**src/rtl/sar_conv_sequencer_if.sv**
```systemverilog
// SAR core and result-stream signals of the conversion sequencer.
// master = sequencer side, slave = SAR core / result consumer side.
interface sar_conv_sequencer_if;
  logic [1:0] ch_sel;
  logic       sar_cnvst;
  logic       sar_eoc;
  logic [9:0] sar_data;
  logic       out_valid;
  logic       out_ready;
  logic [9:0] out_data;
  logic [1:0] out_ch;

  modport master (
    output ch_sel, sar_cnvst, out_valid, out_data, out_ch,
    input  sar_eoc, sar_data, out_ready
  );

  modport slave (
    input  ch_sel, sar_cnvst, out_valid, out_data, out_ch,
    output sar_eoc, sar_data, out_ready
  );
endinterface

```
**src/rtl/sar_conv_sequencer.sv**
```systemverilog
// Round-robin SAR scan sequencer: settles the mux, runs 1/2/4/8 conversions per
// channel, averages them and hands the result out over a valid/ready stream.
module sar_conv_sequencer #(
  parameter int SETTLE_CYCLES = 4,
  parameter int EOC_TIMEOUT   = 63
) (
  input  logic        clk,
  input  logic        rst,
  input  logic        enable,
  input  logic [3:0]  ch_mask,
  input  logic [1:0]  osr_sel,
  input  logic        err_clr,
  sar_conv_sequencer_if.master bus,
  output logic        busy,
  output logic        err_timeout
);

  typedef enum logic [2:0] {
    IDLE, SELECT, SETTLE, START, WAIT_EOC, ACCUM, OUTPUT
  } state_t;

  state_t      state;
  logic [1:0]  last_ch;
  logic [1:0]  osr_q;
  logic [12:0] acc;
  logic [3:0]  smp_cnt;
  logic [7:0]  tmr;
  logic [1:0]  nxt_ch;
  logic [1:0]  idx;
  logic [3:0]  n_smp;

  assign n_smp = 4'd1 << osr_q;

  // Nearest set mask bit after last_ch; scanning far-to-near lets the nearest win.
  always_comb begin
    nxt_ch = last_ch;
    idx    = last_ch;
    for (int k = 4; k >= 1; k--) begin
      idx = last_ch + 2'(k);
      if (ch_mask[idx]) nxt_ch = idx;
    end
  end

  always_ff @(posedge clk) begin
    if (rst) begin
      state         <= IDLE;
      last_ch       <= 2'd3;
      osr_q         <= '0;
      acc           <= '0;
      smp_cnt       <= '0;
      tmr           <= '0;
      busy          <= 1'b0;
      err_timeout   <= 1'b0;
      bus.ch_sel    <= '0;
      bus.sar_cnvst <= 1'b0;
      bus.out_valid <= 1'b0;
      bus.out_data  <= '0;
      bus.out_ch    <= '0;
    end else begin
      bus.sar_cnvst <= 1'b0;
      if (err_clr) err_timeout <= 1'b0;
      case (state)
        IDLE: begin
          if (enable && ch_mask != 4'd0) begin
            state <= SELECT;
            busy  <= 1'b1;
          end
        end
        SELECT: begin
          if (!enable || ch_mask == 4'd0) begin
            state <= IDLE;
            busy  <= 1'b0;
          end else begin
            last_ch    <= nxt_ch;
            bus.ch_sel <= nxt_ch;
            osr_q      <= osr_sel;
            acc        <= '0;
            smp_cnt    <= '0;
            tmr        <= 8'(SETTLE_CYCLES - 1);
            state      <= SETTLE;
          end
        end
        SETTLE: begin
          if (tmr == 8'd0) begin
            state         <= START;
            bus.sar_cnvst <= 1'b1;
          end else begin
            tmr <= tmr - 8'd1;
          end
        end
        START: begin
          tmr   <= 8'(EOC_TIMEOUT - 1);
          state <= WAIT_EOC;
        end
        WAIT_EOC: begin
          if (bus.sar_eoc) begin
            acc     <= acc + 13'(bus.sar_data);
            smp_cnt <= smp_cnt + 4'd1;
            state   <= ACCUM;
          end else if (tmr == 8'd0) begin
            // Set after the err_clr clear above so a coincident timeout wins.
            err_timeout <= 1'b1;
            acc         <= '0;
            smp_cnt     <= '0;
            state       <= SELECT;
          end else begin
            tmr <= tmr - 8'd1;
          end
        end
        ACCUM: begin
          if (smp_cnt < n_smp) begin
            state         <= START;
            bus.sar_cnvst <= 1'b1;
          end else begin
            state         <= OUTPUT;
            bus.out_valid <= 1'b1;
            bus.out_data  <= 10'(acc >> osr_q);
            bus.out_ch    <= bus.ch_sel;
          end
        end
        OUTPUT: begin
          if (bus.out_ready) begin
            bus.out_valid <= 1'b0;
            state         <= SELECT;
          end
        end
        default: begin
          state <= IDLE;
          busy  <= 1'b0;
        end
      endcase
    end
  end

endmodule

```
**src/flat_wrapper.sv**
```systemverilog
// flat-port wrapper written by rule: the top's interface ports become plain ports
module sar_conv_sequencer_flat 
#(
  parameter int SETTLE_CYCLES = 4,
  parameter int EOC_TIMEOUT   = 63
)
  (clk, rst, enable, ch_mask, osr_sel, err_clr, busy, err_timeout, bus_ch_sel, bus_sar_cnvst, bus_out_valid, bus_out_data, bus_out_ch, bus_sar_eoc, bus_sar_data, bus_out_ready);
  sar_conv_sequencer_if bus_i ();
  input  logic clk;
  input  logic rst;
  input  logic enable;
  input  logic [3:0] ch_mask;
  input  logic [1:0] osr_sel;
  input  logic err_clr;
  output logic busy;
  output logic err_timeout;
  output wire logic [$bits(bus_i.ch_sel)-1:0] bus_ch_sel;
  output wire logic [$bits(bus_i.sar_cnvst)-1:0] bus_sar_cnvst;
  output wire logic [$bits(bus_i.out_valid)-1:0] bus_out_valid;
  output wire logic [$bits(bus_i.out_data)-1:0] bus_out_data;
  output wire logic [$bits(bus_i.out_ch)-1:0] bus_out_ch;
  input wire logic [$bits(bus_i.sar_eoc)-1:0] bus_sar_eoc;
  input wire logic [$bits(bus_i.sar_data)-1:0] bus_sar_data;
  input wire logic [$bits(bus_i.out_ready)-1:0] bus_out_ready;
  assign bus_ch_sel = bus_i.ch_sel;
  assign bus_sar_cnvst = bus_i.sar_cnvst;
  assign bus_out_valid = bus_i.out_valid;
  assign bus_out_data = bus_i.out_data;
  assign bus_out_ch = bus_i.out_ch;
  assign bus_i.sar_eoc = bus_sar_eoc;
  assign bus_i.sar_data = bus_sar_data;
  assign bus_i.out_ready = bus_out_ready;
  sar_conv_sequencer #(.SETTLE_CYCLES(SETTLE_CYCLES), .EOC_TIMEOUT(EOC_TIMEOUT)) u_core (.clk(clk), .rst(rst), .enable(enable), .ch_mask(ch_mask), .osr_sel(osr_sel), .err_clr(err_clr), .bus(bus_i), .busy(busy), .err_timeout(err_timeout));
endmodule
```
**config.mk**
```make
export PLATFORM = ihp-sg13g2
export DESIGN_NAME = sar_conv_sequencer_flat
export DESIGN_NICKNAME = d
export VERILOG_FILES = /design/src/rtl/sar_conv_sequencer_if.sv /design/src/rtl/sar_conv_sequencer.sv /design/src/flat_wrapper.sv
export SDC_FILE = /design/constraint.sdc
export NUM_CORES = 1
export LEC_CHECK = 0
export BUFFER_PORTS_ARGS = -buffer_cell sg13g2_buf_2
export CAP_MARGIN = 20
export CELL_PAD_IN_SITES_DETAIL_PLACEMENT = 0
export CELL_PAD_IN_SITES_GLOBAL_PLACEMENT = 1
export CORE_MARGIN = 17
export CORE_UTILIZATION = 50
export CTS_CLUSTER_DIAMETER = 80
export DETAILED_ROUTE_END_ITERATION = 8
export GPL_ROUTABILITY_DRIVEN = 1
export GPL_TIMING_DRIVEN = 0
export PLACE_DENSITY = 0.89
export SYNTH_ARGS = -nofsm -noshare
export SYNTH_HDL_FRONTEND = slang
export SYNTH_SLANG_ARGS = --single-unit
```
**constraint.sdc**
```tcl
create_clock -name clk -period 2.53 [get_ports clk]
set_input_delay 0.3795 -clock clk [delete_from_list [all_inputs] [get_ports clk]]
set_output_delay 0.3795 -clock clk [all_outputs]
set_load 0.05 [all_outputs]
```
==> results by group, run 1 <==
Route
  • Drt via density: 5.987
  • Residual DRC: 0
  • DRT Pass-1 Iters: 4
  • Via count: 3,179
  • Wirelength per Cell: 23.06 um
  • Drt initial violations: 167
  • Detailed Route WL: 12.25 mm
  • Final ANT Viol Nets: 0

Timing
  • Pin slew with the least headroom to its limit: 0.3209 ns
  • # setup viols final: 0
  • Max-fanout violation count: 0
  • Max Fclk: 0.5708 GHz
  • Final Hold Viols: 0
  • Unrepaired setup endpoints after global routing: no
  • Rel. slew slack: 87.20%
  • Sum Neg Setup Slack: 0 ns
  • Clock Skew: 0.005005 ns
  • Period Utilization, post-route: 69.25%
  • Max-slew violations: 0
  • Crit path time final: 1.752 ns

Power and ir drop
  • Sequential power share: 67.2%
  • Switching power total: 0.0003140 W
  • Comb power frac: 13.1%
  • Clock Power Share: 19.8%
  • P per Cell Area: 224.1 nW/um^2
  • Switch share: 19.30%
  • P_int: 0.001313 W
  • Max VDD drop: 5698 uV
  • Leak Pwr: 336.6 nW

Floorplan
  • Core ar.: 12,210 sq um
  • I/O pin cnt: 40
  • Die Y-Extent: 145.6 um
  • Initial Util: 51.06%
  • TAP cells: 0
  • Row Count: 29
  • Chip width: 145.6 um
  • Die ar.: 21,210 sq um

Outcome
  • Status: finished clean

Setup path
  • Arr. time, crit path: 1.86 ns
  • CP delay by family, top: compound AO/OA/AOI/OAI gates
  • CP Capture Type: flip-flop
  • Required time of the critical path: 2.64 ns
  • CP Max Fanout: 8
  • Worst path slowest cell: a221oi_1
  • CP Cell Sequence: buf_16, buf_1, a22oi_1, o21ai_1, a22oi_1, a221oi_1, nand3_1, xor2_1, nor2_2
  • Worst path buffer plus inverter count: 2
  • Worst Path Class, Setup: flip-flop to flip-flop
  • Most used cell, CP: a22oi_1
  • Largest stage delay on the critical path: 0.30 ns
  • CP startpoint kind: flip-flop

Placed design
  • Post-DP HPWL: 9.726 mm
  • Count of input and output buffers: 37
  • Post-place instance area: 7098 sq um
  • Routability cong.: 0.4707

Synth
  • Mapped Cells: 406
  • Area leader, netlist: dfrbpq_1
  • Post-synthesis register bit count: 50
  • Distinct cells, synth: 38
  • Syn avg cell area: 15.35 sq um
  • Synth Cell Area: 6232 sq um
  • Synth Warn #: 1
  • Post-synth top area share: 39.30%
  • Register area share after synthesis: 39.30%
  • Largest cells by area after synthesis: dfrbpq_1 (39%), a21oi_1 (6.3%), mux4_1 (6.1%)

CTS
  • CTS Hold Buffers Added: 0
  • CTS tree: done
  • Clock Latency Late Sink: 0.23 ns
  • Clock sink count: 50
  • H-tree depth: 3
  • CTS Buffer Depth: 2
  • Clock slew at reported path FFs: 0.05 ns
  • PostCTS Resize Cnt: 0
  • Total CTS buffers: 9
  • Setup bufs post-CTS: 0
  • Root Buffer: buf_4

Global routing
  • Vias in the first global route: 3,168
  • Remaining global-route overflow: 0
  • First-pass GRT wire length: 19.84 mm
  • Pin count of the biggest net entering global routing: 9
  • Total track usage: 8.099%
  • Initial antenna violation count: 0

Final layout
  • Fraction of layout cells with a size suffix above 1: 14.31%
  • Highest-count cells in the layout ignoring fill and taps: dfrbpq_1 (50), tiehi (50), buf_2 (45), a21oi_1 (43)
  • Final core utilization: 59.48%
  • NumNets Final: 549
  • Design area: 7261 sq um
  • # diodes: 0
  • Area delta synth->final: 16.51%
  • Fillers: 697

Hold path
  • HP Class: flip-flop to flip-flop

Run
  • Max-cap viol count: 0
area by class of cell:
class / count / area [sq um] / share of cell area (%)
Inverter: 17 / 94.35 / 1.299
Timing Repair Buffer: 61 / 509.8 / 7.021
Tie cell: 50 / 362.9 / 4.998
Clock inverter: 6 / 32.66 / 0.4498
Clock buffer: 9 / 130.6 / 1.799
Sequential cell: 50 / 2449 / 33.73
Buffer: 35 / 442.7 / 6.097
Multi-Input combinational cell: 303 / 3239 / 44.60
synthesized netlist by cell type, drive strengths merged:
cell / n
or3: 3
a22oi: 11
buf: 35
and3: 2
a21o: 7
o21ai: 37
nand3: 15
and2: 12
mux4: 10
xnor2: 4
nand4: 6
or4: 4
xor2: 7
mux2: 5
nor4: 7
tiehi: 1
nor2b: 8
and4: 2
a21oi: 44
dfrbpq: 50
a221oi: 9
inv: 17
nand2: 43
nand3b: 6
or2: 5
nor3: 5
nor2: 32
nand2b: 19
final timing paths:
check                              from                           to  slack (ns)  cells after the start
min reg2reg  u_core.tmr[7]$_SDFFE_PP0P_   u_core.tmr[7]$_SDFFE_PP0P_        0.28                      2
max reg2reg  u_core.acc[4]$_SDFFE_PP0P_  u_core.acc[12]$_SDFFE_PP0P_        0.78                      9
max          u_core.acc[4]$_SDFFE_PP0P_  u_core.acc[12]$_SDFFE_PP0P_        0.78                      9
min          u_core.tmr[7]$_SDFFE_PP0P_   u_core.tmr[7]$_SDFFE_PP0P_        0.28                      2
stage by stage:
step	instances	worst slack, ns	power (W)	hold WS [ns]
after floorplan	455	1.135	0.001260	0.2493
after global placement	492	0.9332	0.001308	0.2619
after detailed placement	516	0.7759	0.001317	0.2696
after CTS	531	0.8144	0.001636	0.2841
after global routing	531	0.6415	0.001697	0.2971
final	531	0.7779	0.001627	0.2806
cells by family (layout without fill, tap and decap cells):
group           Yosys count  in the layout  synth area share, %
simple gates            169            169                24.51
other cells               1             50               0.1165
xor+xnor                 11             11                2.562
buf+inv                  52            128                8.618
flops                    50             50                39.30
mux                      15             15                7.570
compound gates          108            108                17.32
tightest hold or removal path, cell delays in order, from the launching register on:
cell	delay, ns
dfrbpq_1	0.19
nand2_1	0.04
a21oi_1	0.03
registers in the layout, indices dropped and copies added (netlist names):
name,cells
u_core.bus.out_ch,2
u_core.smp_cnt,4
u_core.state,3
u_core.err_timeout,1
u_core.bus.ch_sel,2
u_core.acc,13
u_core.last_ch,2
u_core.bus.sar_cnvst,1
u_core.osr_q,2
u_core.tmr,8
u_core.bus.out_valid,1
u_core.busy,1
u_core.bus.out_data,10
per-layer routing:
layer,wire length (um),GRT usage [%],vias to the layer above
Metal4,692,0.4337,2
Metal5,0,0,-
Metal1,-,-,1675
Metal3,5547,12.83,119
Metal2,6004,20.03,1383
power by group through the flow:
| stage | combinational [W] | clock (W) | sequential (W) |
|---|---|---|---|
| 2_1_floorplan | 0.000146 | 0 | 0.00111 |
| 3_3_place_gp | 0.000199 | 0 | 0.00111 |
| 3_5_place_dp | 0.000208 | 0 | 0.00111 |
| 4_1_cts | 0.000209 | 0.000335 | 0.00109 |
| 5_1_grt | 0.000233 | 0.000372 | 0.00109 |
| 6_report | 0.000212 | 0.000322 | 0.00109 |
No activity file was read; power rests on OpenSTA's default activity.
==> run 2, diff against run 1 <==
CORE_UTILIZATION = 43   (was 50)
PLACE_DENSITY = 0.81   (was 0.89)
clock period = 1.5 ns   (was 2.53 ns; I/O delays follow)
==> run 2 against run 1 <==
  * Count of clock-buffer cells in the layout unchanged
  * Core utilization down 5.7 points
  * Non-clock buffer count up 15
  * Clock power up 72%
  * Wire length up 4.5%
  * Cell count up 2.8%
  * Largest power group unchanged
  * Largest cell class unchanged
  * Critical path depth up 1
==> results by group, run 2 (synthesized netlist as in run 1, its figures left out) <==
Timing
  • Max-slew violations: 0
  • Clock Skew: 0.007378 ns
  • Final Hold Viols: 0
  • Post-route setup slack: 0.1119 ns
  • Pin slew with the least headroom to its limit: 0.3448 ns
  • Fin Hold WS: 0.1929 ns
  • Rel. slew slack: 86.25%
  • Max Fclk: 0.7204 GHz
  • Max-fanout violation count: 0
  • Period Utilization, post-route: 92.54%
  • # setup viols final: 0
  • Crit path time final: 1.388 ns
  • Unrepaired setup endpoints after global routing: yes

Final layout
  • Top reg by flops: u_core.acc
  • Area delta synth->final: 21.43%
  • Finished Layout Cells: 546
  • # diodes: 0
  • Fraction of layout cells with a size suffix above 1: 19.96%
  • NumNets Final: 564
  • Fillers: 843
  • Biggest registers after layout: u_core.acc x13, u_core.bus.out_data x10, u_core.tmr x8
  • Highest-count cells in the layout ignoring fill and taps: buf_2 (55), tiehi (50), dfrbpq_1 (46), a21oi_1 (42), nand2_1 (39)
  • Design area: 7568 sq um
  • Max reg flops: 13
  • Commonest non-fill, non-tap cell in the layout: buf_2

CTS
  • Total CTS buffers: 9
  • Clock Latency Late Sink: 0.24 ns
  • CTS tree: done
  • Clock sink count: 50
  • CTS Buffer Depth: 2
  • Clock slew at reported path FFs: 0.06 ns
  • Root Buffer: buf_4
  • H-tree depth: 3

Setup path
  • FF-to-FF Start: u_core.state[2]$_SDFFE_PP0P_
  • Reg-to-reg endpoint: u_core.acc[10]$_SDFFE_PP0P_
  • Required time of the critical path: 1.61 ns
  • Worst path buffer plus inverter count: 5
  • Slack of the worst reg-to-reg path: 0.11 ns
  • Largest stage delay on the critical path: 0.18 ns
  • Worst path slowest cell: dfrbpq_1
  • CP startpoint kind: flip-flop
  • CP Max Fanout: 8
  • Worst Path Class, Setup: flip-flop to flip-flop
  • Most used cell, CP: buf_4
  • R2r worst-path depth: 10
  • Arr. time, crit path: 1.50 ns
  • CP delay by family, top: buffers and inverters
  • CP Cell Sequence: buf_4, buf_2, nor2b_2, and3_1, buf_4, buf_2, buf_4, nand2b_1, a21o_1, a21oi_1
  • CP Capture Type: flip-flop

Placed design
  • # placed instances: 516
  • Post-place instance area: 7098 sq um
  • Setup WS pre-CTS: -0.1726 ns
  • Count of input and output buffers: 37
  • Post-DP HPWL: 9.813 mm
  • Routability cong.: 0.4524

Run
  • Max-cap viol count: 0

Global routing
  • Initial antenna violation count: 0
  • Total track usage: 7.419%
  • Metal3 usage: 11.57%
  • Remaining global-route overflow: 0
  • Metal4 usage in global routing: 0.01912%
  • Pin count of the biggest net entering global routing: 9
  • Metal2 GRT Util: 18.93%
  • Most used routing layer: Metal2
  • First-pass GRT wire length: 20.42 mm
  • Vias in the first global route: 3,236

Floorplan
  • Chip width: 154.4 um
  • Die ar.: 23,840 sq um
  • Initial Util: 44.32%
  • Row Count: 31
  • Die Y-Extent: 154.4 um
  • TAP cells: 0
  • I/O pin cnt: 40
  • Core ar.: 14,060 sq um

Route
  • Wire length on Metal4: 565 um
  • Final ANT Viol Nets: 0
  • Wirelength per Cell: 23.43 um
  • Wire length on Metal2: 6.747 mm
  • DR WL Metal3: 5.480 mm
  • Drt initial violations: 187
  • Via count: 3,204
  • Detailed Route WL: 12.79 mm
  • Residual DRC: 0
  • DRT Pass-1 Iters: 4
  • Drt via density: 5.868

Power and ir drop
  • Max VDD drop: 14,110 uV
  • Final Total Pwr: 0.002783 W
  • Leak Pwr: 437.2 nW
  • P per Cell Area: 367.7 nW/um^2

Hold path
  • Endpoint, Worst Hold: u_core.err_timeout$_SDFF_PP0_
  • HP Class: input pin to flip-flop
  • Hold Path Origin: err_clr
  • Hold depth: 3

Outcome
  • Status: finished clean
-- run 2: cell count changes in the layout (fill, tap and decap cells not counted), moves of 2 or more --
cell      delta
nor4_1       -2
nor4_2       +2
nor2b_2      +2
buf_1        -5
buf_4        +7
buf_2       +10
nor2b_1      -2
dfrbpq_2     +4
buf_8        +2
dfrbpq_1     -4
-- run 2: how the worst max path moves through the flow --
stage | startpoint | to | cells past startpoint
2_1_floorplan | u_core.tmr[0]$_SDFFE_PP0P_ | u_core.acc[10]$_SDFFE_PP0P_ | 10
5_1_grt | u_core.acc[4]$_SDFFE_PP0P_ | u_core.acc[12]$_SDFFE_PP0P_ | 10
4_1_cts | u_core.state[2]$_SDFFE_PP0P_ | u_core.tmr[1]$_SDFFE_PP0P_ | 10
3_3_place_gp | bus_sar_data[1] | u_core.acc[12]$_SDFFE_PP0P_ | 9
3_5_place_dp | u_core.acc[4]$_SDFFE_PP0P_ | u_core.acc[12]$_SDFFE_PP0P_ | 9
6_report | u_core.state[2]$_SDFFE_PP0P_ | u_core.acc[10]$_SDFFE_PP0P_ | 10
-- run 2: worst reg2reg max path, stage delays in order (launching register included) --
cell and delay [ns]:
dfrbpq_1 0.18, buf_4 0.09, buf_2 0.11, nor2b_2 0.15
and3_1 0.14, buf_4 0.11, buf_2 0.11, buf_4 0.13
nand2b_1 0.06, a21o_1 0.11, a21oi_1 0.07
-- run 2: final cells by class --
type	instances	area, sq um	area share, %
multi-input cells	303	3288	43.44
repair buffers	76	743.9	9.830
flip-flops and latches	50	2457	32.46
plain buffers	35	457.2	6.042
clock buffers	9	130.6	1.726
clock inverters	6	32.66	0.4316
tie cells	50	362.9	4.795
inverters	17	96.16	1.271
-- run 2: layer usage --
metal	vias to the layer above	share of wire, %
Metal5	-	0
Metal4	0	4.4
Metal3	87	43
Metal2	1418	53
Metal1	1699	-
-- run 2: metrics by stage --
stage	TNS (ns)	util [%]
floorplan	0	-
global placement	0	49.24
detailed placement	-1.232	50.48
CTS	-0.01158	52.26
global route	-0.005826	53.82
finish	0	53.82
-- run 2: power by group --
| group | switching [W] | internal (W) |
|---|---|---|
| clock | 0.000319 | 0.000234 |
| combinational | 0.000214 | 0.000170 |
| sequential | 0.0000161 | 0.00183 |
| total | 0.000549 | 0.00223 |
-- run 2: repair_timing --
item,4_1_cts,5_1_grt
gates resized for setup,10,34
setup buffers,6,9
pin swaps,5,6
hold buffers,0,0
setup endpoints to repair,15,32
endpoints found under the hold margin,0,0
==> run 3, diff against run 2 <==
CELL_PAD_IN_SITES_DETAIL_PLACEMENT = not set   (was 0)
CELL_PAD_IN_SITES_GLOBAL_PLACEMENT = not set   (was 1)
CORE_UTILIZATION = 50   (was 43)
PLACE_DENSITY = 0.76   (was 0.81)
==> run 3 against run 2 <==
  * Clock skew grew 0.0039 ns
  * Count of clock-buffer cells in the layout is the same
  * Core utilization grew 7.4 points
  * Die area shrank 11%
  * Non-clock buffer count shrank 5
  * Via count grew 1.8%
  * Design area shrank 1.2%
  * Flip-flop and latch count is the same
  * Wire length shrank 2.8%
  * Fmax shrank 2.9%
  * Register-to-register slack lost 0.04 ns
  * Power shrank 0.30%
  * Critical path type unchanged
  * Largest power group unchanged
==> results by group, run 3 (synthesized netlist as in run 1, its figures left out) <==
Setup path
  • CP Max Fanout: 8
  • Worst Path Class, Setup: flip-flop to flip-flop
  • R2r worst-path depth: 11
  • Required time of the critical path: 1.61 ns
  • CP startpoint kind: flip-flop
  • CP Capture Type: flip-flop
  • Arr. time, crit path: 1.54 ns
  • Reg-to-reg endpoint: u_core.acc[10]$_SDFFE_PP0P_
  • FF-to-FF Start: u_core.tmr[0]$_SDFFE_PP0P_
  • Slack of the worst reg-to-reg path: 0.07 ns

Placed design
  • Post-DP HPWL: 9.676 mm
  • Routability cong.: 0.4783
  • Post-place instance area: 7098 sq um
  • Count of input and output buffers: 37

Route
  • Drt initial violations: 236
  • Drt via density: 6.030
  • DRT Pass-1 Iters: 4
  • Residual DRC: 0
  • Final ANT Viol Nets: 0
  • Wirelength per Cell: 22.99 um
  • Via count: 3,262
  • Detailed Route WL: 12.44 mm

CTS
  • CTS Hold Buffers Added: 0
  • Clock sink count: 50
  • CTS Buffer Depth: 2
  • Total CTS buffers: 9
  • H-tree depth: 3
  • CTS tree: done
  • Root Buffer: buf_4
  • Clock slew at reported path FFs: 0.06 ns
  • Clock Latency Late Sink: 0.23 ns

Hold path
  • Endpoint, Worst Hold: u_core.err_timeout$_SDFF_PP0_
  • HP Class: input pin to flip-flop
  • Hold depth: 3
  • Hold Path Origin: err_clr

Timing
  • Max-slew violations: 0
  • Rel. slew slack: 86.52%
  • Fin Hold WS: 0.2083 ns
  • Clock Skew: 0.01129 ns
  • Pin slew with the least headroom to its limit: 0.3380 ns
  • Final Hold Viols: 0
  • Max Fclk: 0.6992 GHz
  • Crit path time final: 1.430 ns
  • # setup viols final: 0
  • Period Utilization, post-route: 95.35%
  • Max-fanout violation count: 0

Global routing
  • First-pass GRT wire length: 19.77 mm
  • Vias in the first global route: 3,126
  • Remaining global-route overflow: 0
  • Initial antenna violation count: 0
  • Total track usage: 7.977%
  • Pin count of the biggest net entering global routing: 9

Floorplan
  • TAP cells: 0
  • Initial Util: 51.06%
  • Core ar.: 12,210 sq um
  • Row Count: 29
  • Die Y-Extent: 145.6 um
  • Die ar.: 21,210 sq um
  • I/O pin cnt: 40
  • Chip width: 145.6 um

Run
  • Max-cap viol count: 0

Power and ir drop
  • Clock Power Share: 20.0%
  • P_int: 0.002228 W
  • Comb power frac: 13.6%
  • Switch share: 19.67%
  • P per Cell Area: 371.1 nW/um^2
  • Leak Pwr: 334.0 nW
  • Final Total Pwr: 0.002774 W
  • Switching power total: 0.0005457 W
  • Sequential power share: 66.5%
  • Max VDD drop: 3978 uV

Final layout
  • Area delta synth->final: 19.97%
  • Highest-count cells in the layout ignoring fill and taps: buf_2 (57), tiehi (50), dfrbpq_1 (49), a21oi_1 (42), nand2_1 (40)
  • Commonest non-fill, non-tap cell in the layout: buf_2
  • Design area: 7477 sq um
  • Fraction of layout cells with a size suffix above 1: 19.41%
  • # diodes: 0
  • Max reg flops: 13
  • NumNets Final: 559
  • Top reg by flops: u_core.acc
  • Fillers: 648
  • Biggest registers after layout: u_core.acc x13, u_core.bus.out_data x10, u_core.tmr x8

Outcome
  • Status: finished clean
==> run 3: cell count changes in the layout (fill, tap and decap cells not counted), sizes merged <==
cell	previous run	this run
buf	120	115
==> run 3: critical path, cell delays in order (launching register included) <==
cell,delay (ns)
dfrbpq_1,0.19
buf_8,0.08
nor4_2,0.17
and2_1,0.15
buf_8,0.08
o21ai_1,0.08
and2_1,0.10
buf_8,0.08
buf_4,0.09
a21o_1,0.11
o21ai_1,0.10
a21oi_1,0.07
==> run 3: routing by layer <==
metal / GRT usage [%] / up-vias / routed length, um
Metal5: 0 / - / 30
Metal4: 0.02168 / 6 / 634
Metal3: 11.67 / 122 / 5108
Metal2: 21.42 / 1432 / 6665
Metal1: - / 1702 / -
==> run 3: layout make-up <==
type                    count  area, sq um  share of cell area [%]
multi-input cells         303         3282                   43.90
flip-flops and latches     50         2451                   32.78
plain buffers              35        446.3                   5.969
tie cells                  50        362.9                   4.853
repair buffers             71        676.8                   9.051
clock inverters             6        32.66                  0.4368
inverters                  17        94.35                   1.262
clock buffers               9        130.6                   1.747
==> run 3: power groups by stage <==
stage | Combinational [W] | Sequential [W] | Clock, W
2_1_floorplan | 0.000247 | 0.00188 | 0
3_3_place_gp | 0.000330 | 0.00187 | 0
3_5_place_dp | 0.000350 | 0.00187 | 0
4_1_cts | 0.000355 | 0.00184 | 0.000576
5_1_grt | 0.000412 | 0.00184 | 0.000629
6_report | 0.000377 | 0.00184 | 0.000554
==> run 3: how the worst max path moves through the flow <==
stage / startpoint / end / slack [ns] / depth (start not counted)
after floorplan: u_core.tmr[0]$_SDFFE_PP0P_ / u_core.acc[10]$_SDFFE_PP0P_ / 0.19 / 10
after global placement: bus_sar_data[1] / u_core.acc[12]$_SDFFE_PP0P_ / 0.05 / 9
after detailed placement: u_core.acc[4]$_SDFFE_PP0P_ / u_core.acc[12]$_SDFFE_PP0P_ / -0.20 / 9
after CTS: u_core.acc[7]$_SDFFE_PP0P_ / u_core.acc[12]$_SDFFE_PP0P_ / 0.002 / 9
after global routing: u_core.tmr[0]$_SDFFE_PP0P_ / u_core.acc[10]$_SDFFE_PP0P_ / -0.005 / 11
final: u_core.tmr[0]$_SDFFE_PP0P_ / u_core.acc[10]$_SDFFE_PP0P_ / 0.07 / 11
==> run 3: through the flow <==
stage	std cells	setup TNS [ns]	util (%)	worst slack, ns
floorplan	455	0	-	0.1910
global placement	492	0	56.72	0.04934
detailed placement	516	-1.282	58.15	-0.2042
CTS	535	0	59.90	0.002424
global route	541	-0.006126	61.25	-0.005047
finish	541	0	61.25	0.06978
==> run 3: repair_timing <==
action / CTS / global route
gates resized for setup: 8 / 27
endpoints found under the setup margin: 11 / 29
endpoints found under the hold margin: 0 / 0
setup buffers: 4 / 6
pin swaps: 4 / 9
